===== src/rtl/fifo_tx_serializer.sv =====
// Pops 16-bit words from the upstream FIFO and sends each as one serial frame:
// start bit, 16 data bits MSB first, parity bit, stop bit, each DIV clocks long.
module fifo_tx_serializer #(
  parameter int DIV        = 4,
  parameter bit PARITY_ODD = 1'b0
) (
  input  logic        clock,
  input  logic        reset,
  input  logic        enable,
  input  logic        fifo_empty,
  input  logic [15:0] fifo_out,
  output logic        read,
  output logic        tx,
  output logic        busy,
  output logic [7:0]  word_count
);

  // FIFO handshake: read is a registered one-cycle pop request, raised only after
  // an edge that saw fifo_empty=0 in IDLE; fifo_out is valid during the following
  // LOAD cycle and is captured on LOAD's closing edge.
  typedef enum logic [2:0] {
    S_IDLE, S_FETCH, S_LOAD, S_START, S_DATA, S_PARITY, S_STOP
  } state_e;

  localparam logic [7:0] DIV_LAST = 8'(DIV - 1);

  state_e      state_q, state_d;
  logic [7:0]  div_q, div_d;
  logic [3:0]  bit_q, bit_d;
  logic [15:0] shift_q, shift_d;
  logic        parity_q, parity_d;
  logic [7:0]  wc_q, wc_d;
  logic        read_q, read_d;
  logic        tx_q, tx_d;
  logic        busy_q, busy_d;
  logic        bit_end;

  assign bit_end = (div_q == DIV_LAST);

  always_ff @(posedge clock or posedge reset) begin
    if (reset) state_q <= S_IDLE;
    else       state_q <= state_d;
  end

  always_comb begin
    state_d = state_q;
    case (state_q)
      S_IDLE:   if (enable && !fifo_empty) state_d = S_FETCH;
      S_FETCH:  state_d = S_LOAD;
      S_LOAD:   state_d = S_START;
      S_START:  if (bit_end) state_d = S_DATA;
      S_DATA:   if (bit_end && bit_q == 4'd15) state_d = S_PARITY;
      S_PARITY: if (bit_end) state_d = S_STOP;
      S_STOP:   if (bit_end) state_d = S_IDLE;
      default:  state_d = S_IDLE;
    endcase
  end

  always_comb begin
    div_d    = 8'd0;
    bit_d    = bit_q;
    shift_d  = shift_q;
    parity_d = parity_q;
    wc_d     = wc_q;
    if (state_q inside {S_START, S_DATA, S_PARITY, S_STOP})
      div_d = bit_end ? 8'd0 : div_q + 8'd1;
    if (state_q == S_LOAD) begin
      shift_d  = fifo_out;
      parity_d = (^fifo_out) ^ PARITY_ODD;
    end
    if (state_q == S_DATA && bit_end) begin
      shift_d = {shift_q[14:0], 1'b0};
      bit_d   = bit_q + 4'd1;
    end
    if (state_q == S_STOP && bit_end) wc_d = wc_q + 8'd1;
    // Outputs are decoded from the next state so the pins come straight from flops.
    read_d = (state_d == S_FETCH);
    busy_d = (state_d != S_IDLE);
    case (state_d)
      S_START:  tx_d = 1'b0;
      S_DATA:   tx_d = shift_d[15];
      S_PARITY: tx_d = parity_d;
      default:  tx_d = 1'b1;
    endcase
  end

  always_ff @(posedge clock or posedge reset) begin
    if (reset) begin
      div_q    <= 8'd0;
      bit_q    <= 4'd0;
      shift_q  <= 16'd0;
      parity_q <= 1'b0;
      wc_q     <= 8'd0;
      read_q   <= 1'b0;
      tx_q     <= 1'b1;
      busy_q   <= 1'b0;
    end else begin
      div_q    <= div_d;
      bit_q    <= bit_d;
      shift_q  <= shift_d;
      parity_q <= parity_d;
      wc_q     <= wc_d;
      read_q   <= read_d;
      tx_q     <= tx_d;
      busy_q   <= busy_d;
    end
  end

  assign read       = read_q;
  assign tx         = tx_q;
  assign busy       = busy_q;
  assign word_count = wc_q;

endmodule


===== config.mk =====
export PLATFORM = asap7
export DESIGN_NAME = fifo_tx_serializer
export DESIGN_NICKNAME = d
export VERILOG_FILES = /design/src/rtl/fifo_tx_serializer.sv
export SDC_FILE = /design/constraint.sdc
export NUM_CORES = 1
export LEC_CHECK = 0
export BUFFER_PORTS_ARGS = -buffer_cell BUFx2_ASAP7_75t_R
export CORE_UTILIZATION = 55
export CORNER = BC
export CTS_BUF_LIST = BUFx2_ASAP7_75t_R
export DETAILED_ROUTE_END_ITERATION = 10
export PLACE_DENSITY = 0.77
export SLEW_MARGIN = 20
export SYNTH_ARGS = -nofsm -noshare
export SYNTH_HDL_FRONTEND = slang
export SYNTH_SLANG_ARGS = --single-unit

===== constraint.sdc =====
# times in ps, capacitances in fF
create_clock -name clock -period 260 [get_ports clock]
set_input_delay 13 -clock clock [delete_from_list [all_inputs] [get_ports clock]]
set_output_delay 13 -clock clock [all_outputs]
set_load 2 [all_outputs]

==> results of run 1 <==
-- cells in the mapped netlist --
library cell / number / share of area, %
AO21x1: 17 / 4.4
AOI221x1: 1 / 0.60
AND3x1: 9 / 2.3
OR2x6: 1 / 0.51
AO221x1: 1 / 0.43
OR5x1: 5 / 1.7
XOR2x2: 7 / 3.3
XNOR2x2: 18 / 8.5
INVx1: 32 / 4.1
AO32x1: 14 / 4.8
OAI21x1: 1 / 0.34
OAI22x1: 1 / 0.43
BUFx2: 8 / 1.7
OR2x2: 4 / 1.0
AND4x1: 2 / 0.60
AOI22x1: 1 / 0.43
OR4x1: 4 / 1.2
TIEHIx1: 1 / 0.13
XNOR2x1: 1 / 0.51
DFFASRHQNx1: 43 / 48
AOI21x1: 1 / 0.34
NAND2x1: 17 / 4.4
OA211x2: 2 / 0.68
OR3x4: 1 / 0.39
OR3x1: 9 / 2.3
OA22x2: 1 / 0.43
OA21x2: 4 / 1.2
AO22x1: 1 / 0.39
NOR2x1: 9 / 2.3
BUFx6f: 1 / 0.43
OR3x2: 1 / 0.30
AND2x2: 8 / 2.1
-- placed cells by master, fill, tap and decap left out --
cell	n
BUFx2	57
DFFASRHQNx1	43
TIEHIx1	43
INVx1	32
XNOR2x2	18
NAND2x1	17
AO21x1	17
AO32x1	14
NOR2x1	9
AND3x1	9
OR3x1	9
AND2x2	8
XOR2x2	7
OR5x1	5
OR2x2	4
OR4x1	4
OA21x2	4
BUFx3	3
AND4x1	2
OA211x2	2
INVx2	2
OR2x6	1
OR3x2	1
XNOR2x1	1
OAI21x1	1
OR3x4	1
AOI21x1	1
OA22x2	1
AO221x1	1
AOI221x1	1
OAI22x1	1
AOI22x1	1
AO22x1	1
INVx4	1
-- registers in the layout, indices dropped and copies added, names as in the netlist --
signal	flops
busy	1
word_count	8
state_q	3
parity_q	1
tx	1
div_q	8
read	1
bit_q	4
shift_q	16
-- worst max-delay path, cell delays in order, from the launching register on --
cell	delay (ps)
DFFASRHQNx1	61
OR2x6	29
OR5x1	39
OR4x1	46
OR3x2	32
XNOR2x1	9
-- power by group --
| part | internal [W] | switching (W) |
|---|---|---|
| sequential | 0.000164 | 0.00000437 |
| combinational | 0.0000485 | 0.0000321 |
| clock | 0.0000314 | 0.0000820 |
-- worst max-delay path by stage --
stage	slack, ps	start	depth (start not counted)	endpoint
2_1_floorplan	44	div_q[0]$_DFF_PP0_	6	word_count[7]$_DFFE_PP0P_
3_3_place_gp	37	div_q[0]$_DFF_PP0_	5	word_count[7]$_DFFE_PP0P_
3_5_place_dp	34	div_q[0]$_DFF_PP0_	5	word_count[7]$_DFFE_PP0P_
4_1_cts	29	div_q[0]$_DFF_PP0_	5	word_count[7]$_DFFE_PP0P_
5_1_grt	22	div_q[0]$_DFF_PP0_	5	word_count[7]$_DFFE_PP0P_
6_report	29	div_q[0]$_DFF_PP0_	5	word_count[7]$_DFFE_PP0P_
-- metrics by stage --
stage,total power [W],area (um^2)
finish,0.0003624,41.44
global route,0.0003741,41.44
CTS,0.0003634,41.36
detailed placement,0.0002469,39.26
global placement,0.0002463,39.26
floorplan,0.0002337,35.91
-- layout make-up --
class                      count  area (um^2)
fill                         341        17.76
inverter                      32        1.400
clock buffer                   5       0.3645
clock inverter                 3       0.2041
tie                           43        1.881
sequential                    43        16.30
tap                           56        1.633
multi-input combinational    141        15.60
timing repair buffer          55        4.053
-- layer usage --
layer  part of all wire [%]  vias up  GRT usage, %
M5                      4.6        0         2.799
M7                        0        -             0
M6                        0        0             0
M3                       48      133         13.77
M4                      9.7       25         2.150
M2                       37     1265         17.49
M1                        -      911             -
-- cell families (layout without fill, tap and decap cells) --
group	Yosys count	after routing	synth area share (%)
AOI/OAI and AO/OA	45	45	14.42
other	1	43	0.1284
and+or+nand+nor	70	70	19.08
xor gates and xnor gates	26	26	12.28
DFF	43	43	47.84
buffers and inverters	41	95	6.247
==> results.txt, run 1 <==
The flow ran to the end, and the final reports show no timing, DRC or antenna violations. For this run, design rule violations remaining after detail routing come to 0. The detailed router put a total of 210 um of wire on M2. The routed wire length on M3 is 273 um.

A synthesized cell averages 0.1508 um^2. The origin of the critical flop-to-flop path is div_q[0]$_DFF_PP0_. For this run, the share of the core covered by cells in the final layout is 70.00%.

Setup repair after global routing left no endpoint under its margin. The number of levels the H-tree was split into is 2. The setup-violating endpoint count in the final report came out at 0. STA classifies the critical path startpoint as a register. The clock period minus worst slack is 231.4 ps. The placed wire-length estimate is 409.8 um. The largest clock skew in the final design is 4.140 ps.

In this run the critical register-to-register path is captured at word_count[7]$_DFFE_PP0P_. The worst hold path terminates at shift_q[15]$_DFF_PP0_. The number of setup buffers added after CTS is 0. 0 antenna diodes ended up in the layout. The total M4 wirelength after detailed routing came out at 55 um. The number of standard-cell rows in the floorplan is 28. The placement-stage worst setup slack is 33.80 ps.

The overall fraction of global-route tracks in use came out at 7.348%. After the first detailed-routing iteration, the DRC count stood at 68. The number of buffers inserted by hold repair at cts came out at 21.

STA puts the critical path data arrival time at 259 ps. The post-synthesis cell count came out at 226. Measured against its own limit, the worst slew margin works out to 68.33%. The die outline width came out at 9.870 um. The fraction of layout cells with a size suffix above 1 is 34.16%.

Timing would allow up to 4321 MHz. Input and output buffers added on the ports amount to 30. The placeable core area came out at 59.19 um^2. The routed design has 566 um of wire. The post-route clock period utilization is 89.02%. For this run, the number of Yosys warnings is 1. The number of global-route vias before repair came to 2160. The maximum number of buffers from clock root to sink is 2. TritonCTS built the clock tree. At the pin with the least slew margin, the transition time is 101.4 ps.

At the end of the flow, the number of nets in the layout was 341. The placer's final routability congestion estimate came out at 0.5566. For this block, the via count after detailed routing is 2334.

Pin placement for this block handled 31 I/O pins. Clock latency on the worst-skew pair, taken at its later pin, is 41 ps. After global routing the overflow that remains totals 0. The maximum number of pins on one net before global-route repair came out at 28. Along the worst path, the maximum fanout reaches 7. Measured in cells, the most critical reg-to-reg path has a length of 5. The relative area change from synthesis to final layout came out at 21.61%. Once the clock tree was built, the resizer swapped 0 gates to a different size.

The number of synthesized register bits is 43. The number of stages on the worst hold path is 4. The final-report max-slew violation count came out at 0.

The starting density of the core is 57.56%. The root buffer cell chosen for the clock tree is BUFx2. The die height is 9.870 um. The worst register-to-register path has a setup slack of 29 ps.

The number of clock buffers inserted by TritonCTS came out at 5. The length of the first detailed-routing pass in iterations is 3. The portion of the post-synthesis area used by sequential elements is 47.84%. The type of destination of the critical path is a register. The number of clock sinks seen by CTS came out at 43. The leakage power figure is 21.80 nW. The peak supply drop came out at 0.002424 V. Adding up every negative setup slack in the final design gives 0 ps. The worst-case setup margin in the final layout came out at 28.56 ps. The worst hold path begins at fifo_out[15]. The average wire length per cell after detail routing is 1.497 um. The critical path in this run is classified as register to register. The endpoint required time on the critical path is 288 ps.

The synthesized netlist contains 32 unique library cells. For this design the ratio of total power to cell area is 8747 nW/um^2. The cell area that synthesis handed to floorplanning was 34.07 um^2. Once layout is complete, the cells apart from fillers number 378. Clock-pin slew was measured on the worst setup and hold paths at 29 ps. The die footprint came out at 97.42 um^2. The number of cells in the design after placement came out at 348. The via count normalized by instance count came out at 6.175. The wire length of the first global-routing pass came out at 946 um. The tool flagged a number of max-cap violations equal to 0. The hold violation count in the final report is 0. The number of nets still failing antenna checks after routing came out at 0. The path class of the lowest-slack min-delay path is primary input to register. Across all hold checks on the routed design, the worst slack comes to 1.759 ps.
(Power assumes the default switching activity.)
==> inputs of run 2 (changes only) <==
--- a/config.mk
+++ b/config.mk
@@ -5,10 +5,12 @@
 export SDC_FILE = /design/constraint.sdc
 export NUM_CORES = 1
 export LEC_CHECK = 0
+export ABC_AREA = 1
 export BUFFER_PORTS_ARGS = -buffer_cell BUFx2_ASAP7_75t_R
 export CORE_UTILIZATION = 55
 export CORNER = BC
 export CTS_BUF_LIST = BUFx2_ASAP7_75t_R
+export CTS_CLUSTER_DIAMETER = 25
 export DETAILED_ROUTE_END_ITERATION = 10
 export PLACE_DENSITY = 0.77
 export SLEW_MARGIN = 20
==> run 2 against run 1 <==
  * The flow now finishes with violations (hold timing)
  * Via count fell by 3.0%
  * Cell area rose by 1.1%
  * Total power fell by 1.6%
  * Wire length fell by 3.0%
  * Synthesized cell count rose by 7.1%
  * Synthesized area rose by 1.2%
  * Critical endpoint is now bit_q[3]$_DFFE_PP0P_
  * Clock skew barely moved
  * Sequential share of layout area fell by 0.41 points
  * Maximum frequency rose by 6.8%
==> results.txt, run 2 <==
The number of levels the H-tree was split into came out at 2 (unchanged). The fraction of synthesis flops using an asynchronous set or reset pin is 100.0% (unchanged). In the synthesized netlist the dominant register cell turns out to be DFFASRHQNx1. The worst-margin pin slew came out at 120.0 ps (+18.70 ps).

The relative area change from synthesis to final layout is 21.44%. The path class of the tightest hold or removal check is primary input to asynchronous set/reset pin. The number of input and output port buffers inserted was 30 (unchanged). The clock tree from TritonCTS is built. The top cell types in the final layout, fill and taps aside, are BUFx2, INVx1, DFFASRHQNx1, TIEHIx1, AO21x1. The net switching power came out at 0.0001151 W (-2.8%). Counting flops per register, the top entry is shift_q. The post-layout total power is 0.0003567 W (-1.6%). The endpoint required time on the critical path came out at 287 ps (about the same). The total negative slack came out at 0 ps (unchanged). The clock power share was 31.4% (about the same). The synthesized design spends more area on one cell type than any other, namely DFFASRHQNx1.

The arrival time of data at the critical path endpoint was 243 ps (-16 ps). The via count normalized by instance count is 5.729 (-7.2%). The die footprint is 98.35 um^2 (+0.95%). The die outline width is 9.917 um (+0.48%).

The clock edge transition at the registers on the reported setup and hold paths came to 29 ps (about the same). The register-to-register setup slack is 43 ps (+15 ps). The average instance area after synthesis is 0.1425 um^2 (-5.5%).

The layout net count came out at 356 (+4.4%). The internal portion of total power came out at 0.0002415 W (-0.99%). Setup repair after global routing left no endpoint under its margin. The largest clock skew in the final design came out at 4.109 ps (-0.03118 ps). The maximum number of pins on one net before global-route repair is 44 (+57%).

The number of nets still failing antenna checks after routing is 0 (unchanged). The placeable core area is 61.73 um^2 (+4.3%). The checks that failed: hold timing. The overall fraction of global-route tracks in use is 7.400% (+0.052 points). The number of clock buffers inserted by TritonCTS is 5 (unchanged). The summed instance area of the synthesized netlist came to 34.48 um^2 (+1.2%). The count of distinct cell types in the synthesized netlist is 26 (-19%). The fraction of layout cells with a size suffix above 1 came out at 31.16% (-3.0 points).

The number of cells on the worst reg-to-reg path was 8 (+3). In this run the clock root is driven by a BUFx2. INVx1 is the most common cell in the netlist. The end of the worst register-to-register path is bit_q[3]$_DFFE_PP0P_. The maximum number of buffers from clock root to sink was 2 (unchanged).

The number of ports placed on the die boundary is 31 (unchanged). In the synthesized netlist, the cells that appear most often are INVx1, DFFASRHQNx1, AO21x1, XOR2x2. The length of the first detailed-routing pass in iterations is 3 (unchanged). The sequential share of power came to 46.6% (about the same).

The clock period minus worst slack is 216.7 ps (-14.75 ps). The via count of the routed design is 2263 (-3.0%). The final-report max-slew violation count came out at 0 (unchanged). In the post-synthesis netlist, the biggest area contributors are DFFASRHQNx1, XOR2x2, INVx1, AO21x1, AO32x1. The antenna diode count was 0 (unchanged). Leaving out fill and tap cells, the most frequent cell in the layout is BUFx2. The instance area at placement is 40.01 um^2 (+1.9%). The peak supply drop came out at 0.002440 V (+0.68%). The setup-violating endpoint count in the final report is 0 (unchanged). The post-cts sizing count was 0 (unchanged). The post-route clock period utilization is 83.34% (-5.7 points). The placer's final routability congestion estimate is 0.5122 (-8.0%). The warning count from the yosys run was 1 (unchanged). The number of global-route vias before repair came out at 2191 (+1.4%). The area share of the largest cell type after synthesis is 47.27% (-0.57 points). The average wire length per cell after detail routing came to 1.390 um (-7.2%). The starting density of the core was 55.86% (-1.7 points). The placed wire-length estimate came to 402.2 um (-1.9%). The count of max-cap constraint violations was 0 (unchanged).

The cell area after layout came out at 41.87 um^2 (+1.1%). In this run the critical register-to-register path is launched from div_q[0]$_DFF_PP0_. The flow ran to the end, but the final reports show violations. The cell area power density is 8518 nW/um^2 (-2.6%). The critical path startpoint category is a register. The post-synthesis cell count came to 242 (+7.1%). The number of clock sinks seen by CTS came out at 43 (unchanged). The hold violation count in the final report is 6 (+6). The fraction of power spent switching nets is 32.28% (-0.41 points). The relative slew slack is 62.49% (-5.8 points). The number of setup buffers added after CTS came out at 0 (unchanged).

The maximum net fanout on the critical path is 17 (+10). The final routed wirelength across all metal layers was 549 um (-3.0%). The wire length of the first global-routing pass is 953 um (+0.74%). The latest clock arrival within the worst-skew pair is 40 ps (about the same). The leakage power figure was 22.04 nW (+1.1%). The residual DRC count is 0 (unchanged).

The die height came to 9.917 um (+0.48%). The type of destination of the critical path is a register. The category of the critical setup timing path is register to register. The residual overflow from global routing came to 0 (unchanged).

The number of fillers in the final layout came out at 323 (-5.3%). The iteration-0 DRC count of the detailed router is 37 (-46%). The number of standard-cell rows in the floorplan is 29 (+3.6%).

The minimum hold slack is -8.291 ps (-10.05 ps). The maximum clock frequency is 4615 MHz (+6.8%). The portion of the post-synthesis area used by sequential elements is 47.27% (-0.57 points). The number of buffers inserted by hold repair at cts is 18 (-14%). The number of flip-flops in the largest register came out at 16 (unchanged).

The combinational share of power is 22.0% (-0.2 points). The number of synthesized register bits came out at 43 (unchanged).
==> run 2: cell types whose count changed in the layout (fill, tap and decap cells not counted), sizes merged, moves of 3 or more <==
cell   delta
OR2       -3
OR4       -3
NOR2      +7
AND3      +7
AOI21     +3
XOR2     +16
BUF       -3
OR3      -11
AO21      +7
OR5       -5
INV      +19
XNOR2    -15
==> run 2: final cells by class <==
type | count | area [um^2] | area share [%]
Sequential cell | 43 | 16.30 | 38.93
Multi-Input combinational cell | 140 | 15.34 | 36.63
Timing Repair Buffer | 51 | 3.762 | 8.983
Inverter | 52 | 2.347 | 5.606
Tie cell | 43 | 1.881 | 4.492
Tap cell | 58 | 1.691 | 4.039
Clock buffer | 6 | 0.4374 | 1.045
Clock inverter | 2 | 0.1166 | 0.2786
==> run 2: power groups by stage <==
stage                     combinational (W)  sequential [W]  clock [W]
after floorplan                   0.0000607        0.000171          0
after global placement            0.0000723        0.000171          0
after detailed placement          0.0000726        0.000171          0
after CTS                         0.0000782        0.000166   0.000113
after global routing              0.0000819        0.000166   0.000120
final                             0.0000785        0.000166   0.000112
==> run 2: layer usage <==
layer / wire, um / GRT usage, % / part of all wire, %
M7: 0 / 0 / 0
M6: 0 / 0 / 0
M5: 10 / 1.596 / 1.8
M4: 63 / 3.309 / 11
M3: 282 / 15.63 / 51
M2: 193 / 15.54 / 35
==> run 2: worst max-delay path, stage by stage (launching register included) <==
cell and delay (ps):
DFFASRHQNx1 56, NOR2x2 17, AND3x2 18, NAND2x2 19, INVx6 15, NAND2x2 19
NOR3x1 19, NAND2x1 13, XOR2x2 25
==> run 2: cell families after synthesis <==
group	count (synthesis)	synth area share, %
buf+inv	58	8.118
compound gates	48	14.16
xor+xnor	27	12.56
flops	43	47.27
simple gates	65	17.76
other cells	1	0.1268
==> run 2: worst max-delay path by stage <==
stage,start,endpoint,slack (ps),depth (start not counted)
3_3_place_gp,div_q[0]$_DFF_PP0_,bit_q[3]$_DFFE_PP0P_,54,8
4_1_cts,div_q[0]$_DFF_PP0_,bit_q[3]$_DFFE_PP0P_,46,8
5_1_grt,div_q[0]$_DFF_PP0_,bit_q[3]$_DFFE_PP0P_,36,8
3_5_place_dp,div_q[0]$_DFF_PP0_,bit_q[3]$_DFFE_PP0P_,51,8
2_1_floorplan,div_q[0]$_DFF_PP0_,word_count[3]$_DFFE_PP0P_,61,8
6_report,div_q[0]$_DFF_PP0_,bit_q[3]$_DFFE_PP0P_,43,8
==> run 2: per-stage QoR <==
stage / instances / hold slack [ps] / worst slack (ps) / utilization (%)
2_1_floorplan: 284 / 16.73 / 60.90 / -
3_3_place_gp: 369 / 30.58 / 54.24 / 64.81
3_5_place_dp: 369 / 31.06 / 51.24 / 64.81
4_1_cts: 395 / 0.9221 / 45.62 / 67.83
5_1_grt: 395 / 1.981 / 35.84 / 67.83
6_report: 395 / -8.291 / 43.31 / 67.83
==> inputs of run 3 (changes only) <==
--- a/config.mk
+++ b/config.mk
@@ -7,12 +7,12 @@
 export LEC_CHECK = 0
 export ABC_AREA = 1
 export BUFFER_PORTS_ARGS = -buffer_cell BUFx2_ASAP7_75t_R
-export CORE_UTILIZATION = 55
+export CORE_UTILIZATION = 54
 export CORNER = BC
 export CTS_BUF_LIST = BUFx2_ASAP7_75t_R
 export CTS_CLUSTER_DIAMETER = 25
 export DETAILED_ROUTE_END_ITERATION = 10
-export PLACE_DENSITY = 0.77
+export PLACE_DENSITY = 0.79
 export SLEW_MARGIN = 20
 export SYNTH_ARGS = -nofsm -noshare
 export SYNTH_HDL_FRONTEND = slang
==> constraint.sdc (replaced) <==
# times in ps, capacitances in fF
create_clock -name clock -period 190 [get_ports clock]
set_input_delay 9.5 -clock clock [delete_from_list [all_inputs] [get_ports clock]]
set_output_delay 9.5 -clock clock [all_outputs]
set_load 2 [all_outputs]
==> run 3 against run 2 <==
  * The flow finishes with violations (setup timing)
  * Cell area is 4.7% higher
  * Die area is 1.5% higher
  * Worst hold slack better by 11 ps
  * Critical path depth stayed put
  * Clock skew is 0.16 ps higher
  * Combinational power is 39% higher
  * Maximum frequency is 11% higher
  * Sequential cell count stayed put
  * Via count is 5.6% higher
  * Utilization is 2.7 points higher
==> results.txt, run 3 (synthesis gave the netlist of run 2 again) <==
The via count of the routed design is 2390 (+5.6%). TritonCTS built the clock tree. The count of max-cap constraint violations came out at 0 (unchanged).

The register bank with the most flops is shift_q. The starting density of the core came out at 55.48% (-0.38 points). The largest clock skew in the final design was 4.265 ps (+0.1563 ps). The residual overflow from global routing came to 0 (unchanged). The residual DRC count is 0 (unchanged). The endpoint required time on the critical path came out at 219 ps (-67 ps). The antenna diode count came out at 0 (unchanged). The die outline width came out at 9.990 um (+0.74%). The library cells used most frequently in the layout, excluding fill and tap cells, are BUFx2, INVx1, DFFASRHQNx1, TIEHIx1, AO21x1. The cell area power density is 11300 nW/um^2 (+33%). The number of clock buffers inserted by TritonCTS is 5 (unchanged).

The latest clock arrival within the worst-skew pair is 41 ps (about the same). The worst-margin pin slew was 62.92 ps (-57.13 ps). The relative area change from synthesis to final layout is 27.14%.

The arrival time of data at the critical path endpoint is 224 ps (-20 ps). The fraction of layout cells with a size suffix above 1 came out at 35.49% (+4.3 points). The via count normalized by instance count came out at 5.787 (+1.0%). The min-delay analysis places its worst path in the category primary input to asynchronous set/reset pin.

The average wire length per cell after detail routing was 1.390 um (about the same). The most common cell after layout, fill and taps aside is BUFx2. The setup-violating endpoint count in the final report is 4 (+4). The worst setup path is launched from a register. The leakage power figure came out at 24.75 nW (+12%). The clock edge transition at the registers on the reported setup and hold paths is 31 ps (+2 ps). The minimum hold slack came out at 2.431 ps (+10.72 ps). The flow ran to the end, but the final reports show violations. The number of levels the H-tree was split into came out at 2 (unchanged). The final routed wirelength across all metal layers is 574 um (+4.6%). The checks that failed: setup timing. The final-report max-slew violation count came out at 0 (unchanged).

The number of flip-flops in the largest register is 16 (unchanged). The number of nets still failing antenna checks after routing was 0 (unchanged). The hold violation count in the final report came out at 0 (-6). The maximum number of buffers from clock root to sink is 2 (unchanged).

The wire length of the first global-routing pass is 994 um (+4.3%). The category of the critical setup timing path is register to register. The clock root buffer is BUFx2. The placed wire-length estimate is 425.2 um (+5.7%). The placeable core area came out at 62.15 um^2 (+0.68%). The number of standard-cell rows in the floorplan was 29 (unchanged). The die height came out at 9.990 um (+0.74%). The length of the first detailed-routing pass in iterations was 4 (+1). The post-route clock period utilization is 102.3% (+19 points).

The maximum clock frequency was 5145 MHz (+11%). The post-route non-filler standard cell count came out at 413 (+4.6%). The number of fillers in the final layout is 344 (+6.5%). STA classifies the critical path endpoint as a register. The maximum net fanout on the critical path is 5 (-12). The die footprint came out at 99.80 um^2 (+1.5%). The placer's final routability congestion estimate is 0.5553 (+8.4%). The number of global-route vias before repair came out at 2348 (+7.2%).

The number of input and output port buffers inserted is 30 (unchanged). The worst-case setup margin in the final layout came out at -4.347 ps (-47.66 ps). The number of ports placed on the die boundary was 31 (unchanged). The layout net count came out at 374 (+5.1%).

The maximum number of pins on one net before global-route repair is 28 (-36%). The clock period minus worst slack came to 194.3 ps (-22.34 ps). Setup repair after global routing could not meet its margin everywhere. The relative slew slack was 80.34% (+18 points). The peak supply drop is 0.003598 V (+47%). The number of cells in the design after placement is 380 (+3.0%). The number of clock sinks seen by CTS is 43 (unchanged). The overall fraction of global-route tracks in use is 7.631% (+0.23 points). The iteration-0 DRC count of the detailed router is 36 (-2.7%).
run 3: metrics by stage:
stage / utilization (%) / power, W / cell area (um^2) / TNS (ps) / worst slack, ps
floorplan: - / 0.0003172 / 36.42 / -16.56 / -7.901
global placement: 66.20 / 0.0003341 / 41.14 / 0 / 3.355
detailed placement: 66.20 / 0.0003350 / 41.14 / 0 / 0.7790
CTS: 69.81 / 0.0004954 / 43.39 / -8.743 / -5.250
global route: 70.54 / 0.0005117 / 43.84 / -31.45 / -8.370
finish: 70.54 / 0.0004955 / 43.84 / -8.939 / -4.347
run 3: worst max-delay path, stage by stage, from the launching register on:
cell and delay (ps):
DFFASRHQNx1 53, NOR2x2 13, AND3x4 19, NAND2x2 16, INVx6 8, NAND2x2 15
NOR3x1 19, NAND2x1 13, XOR2x2 25
run 3: worst paths after layout:
check                                             from                endpoint  slack [ps]  cells after the start
max in group asynchronous                        reset            tx$_DFF_PP1_         131                      5
worst min register to register  shift_q[0]$_DFFE_PP0P_  shift_q[0]$_DFFE_PP0P_          48                      2
min in group clock                         fifo_out[3]  shift_q[3]$_DFFE_PP0P_           3                      4
worst max-delay path                div_q[0]$_DFF_PP0_    bit_q[3]$_DFFE_PP0P_          -4                      8
worst max register to register      div_q[0]$_DFF_PP0_    bit_q[3]$_DFFE_PP0P_          -4                      8
worst min-delay path                             reset          read$_DFF_PP0_           2                      4
run 3: metal layers:
metal / global-route usage, % / wire, um / share of wire (%)
M4: 2.301 / 49 / 8.5
M3: 16.00 / 299 / 52
M6: 0 / 0 / 0
M2: 16.47 / 207 / 36
M5: 2.356 / 16 / 2.8
M7: 0 / 0 / 0
run 3: report_power, final:
part | switching, W | internal [W]
clock network | 0.000116 | 0.0000426
logic | 0.0000476 | 0.0000618
registers | 0.00000302 | 0.000224
total | 0.000167 | 0.000329
run 3: final cells by class:
type / count / area, um^2 / share of cell area (%)
flip-flops and latches: 43 / 16.30 / 37.18
multi-input cells: 140 / 15.57 / 35.52
repair buffers: 69 / 5.482 / 12.50
inverters: 52 / 2.362 / 5.387
tie cells: 43 / 1.881 / 4.290
well taps: 58 / 1.691 / 3.858
clock buffers: 5 / 0.3645 / 0.8314
clock inverters: 3 / 0.1895 / 0.4323
run 3: what timing repair did:
item	4_1_cts	5_1_grt
hold buffers	20	0
setup endpoints to repair	5	11
endpoints found under the hold margin	24	0
setup buffers	2	3
pin swaps	2	7
resized for setup	1	4
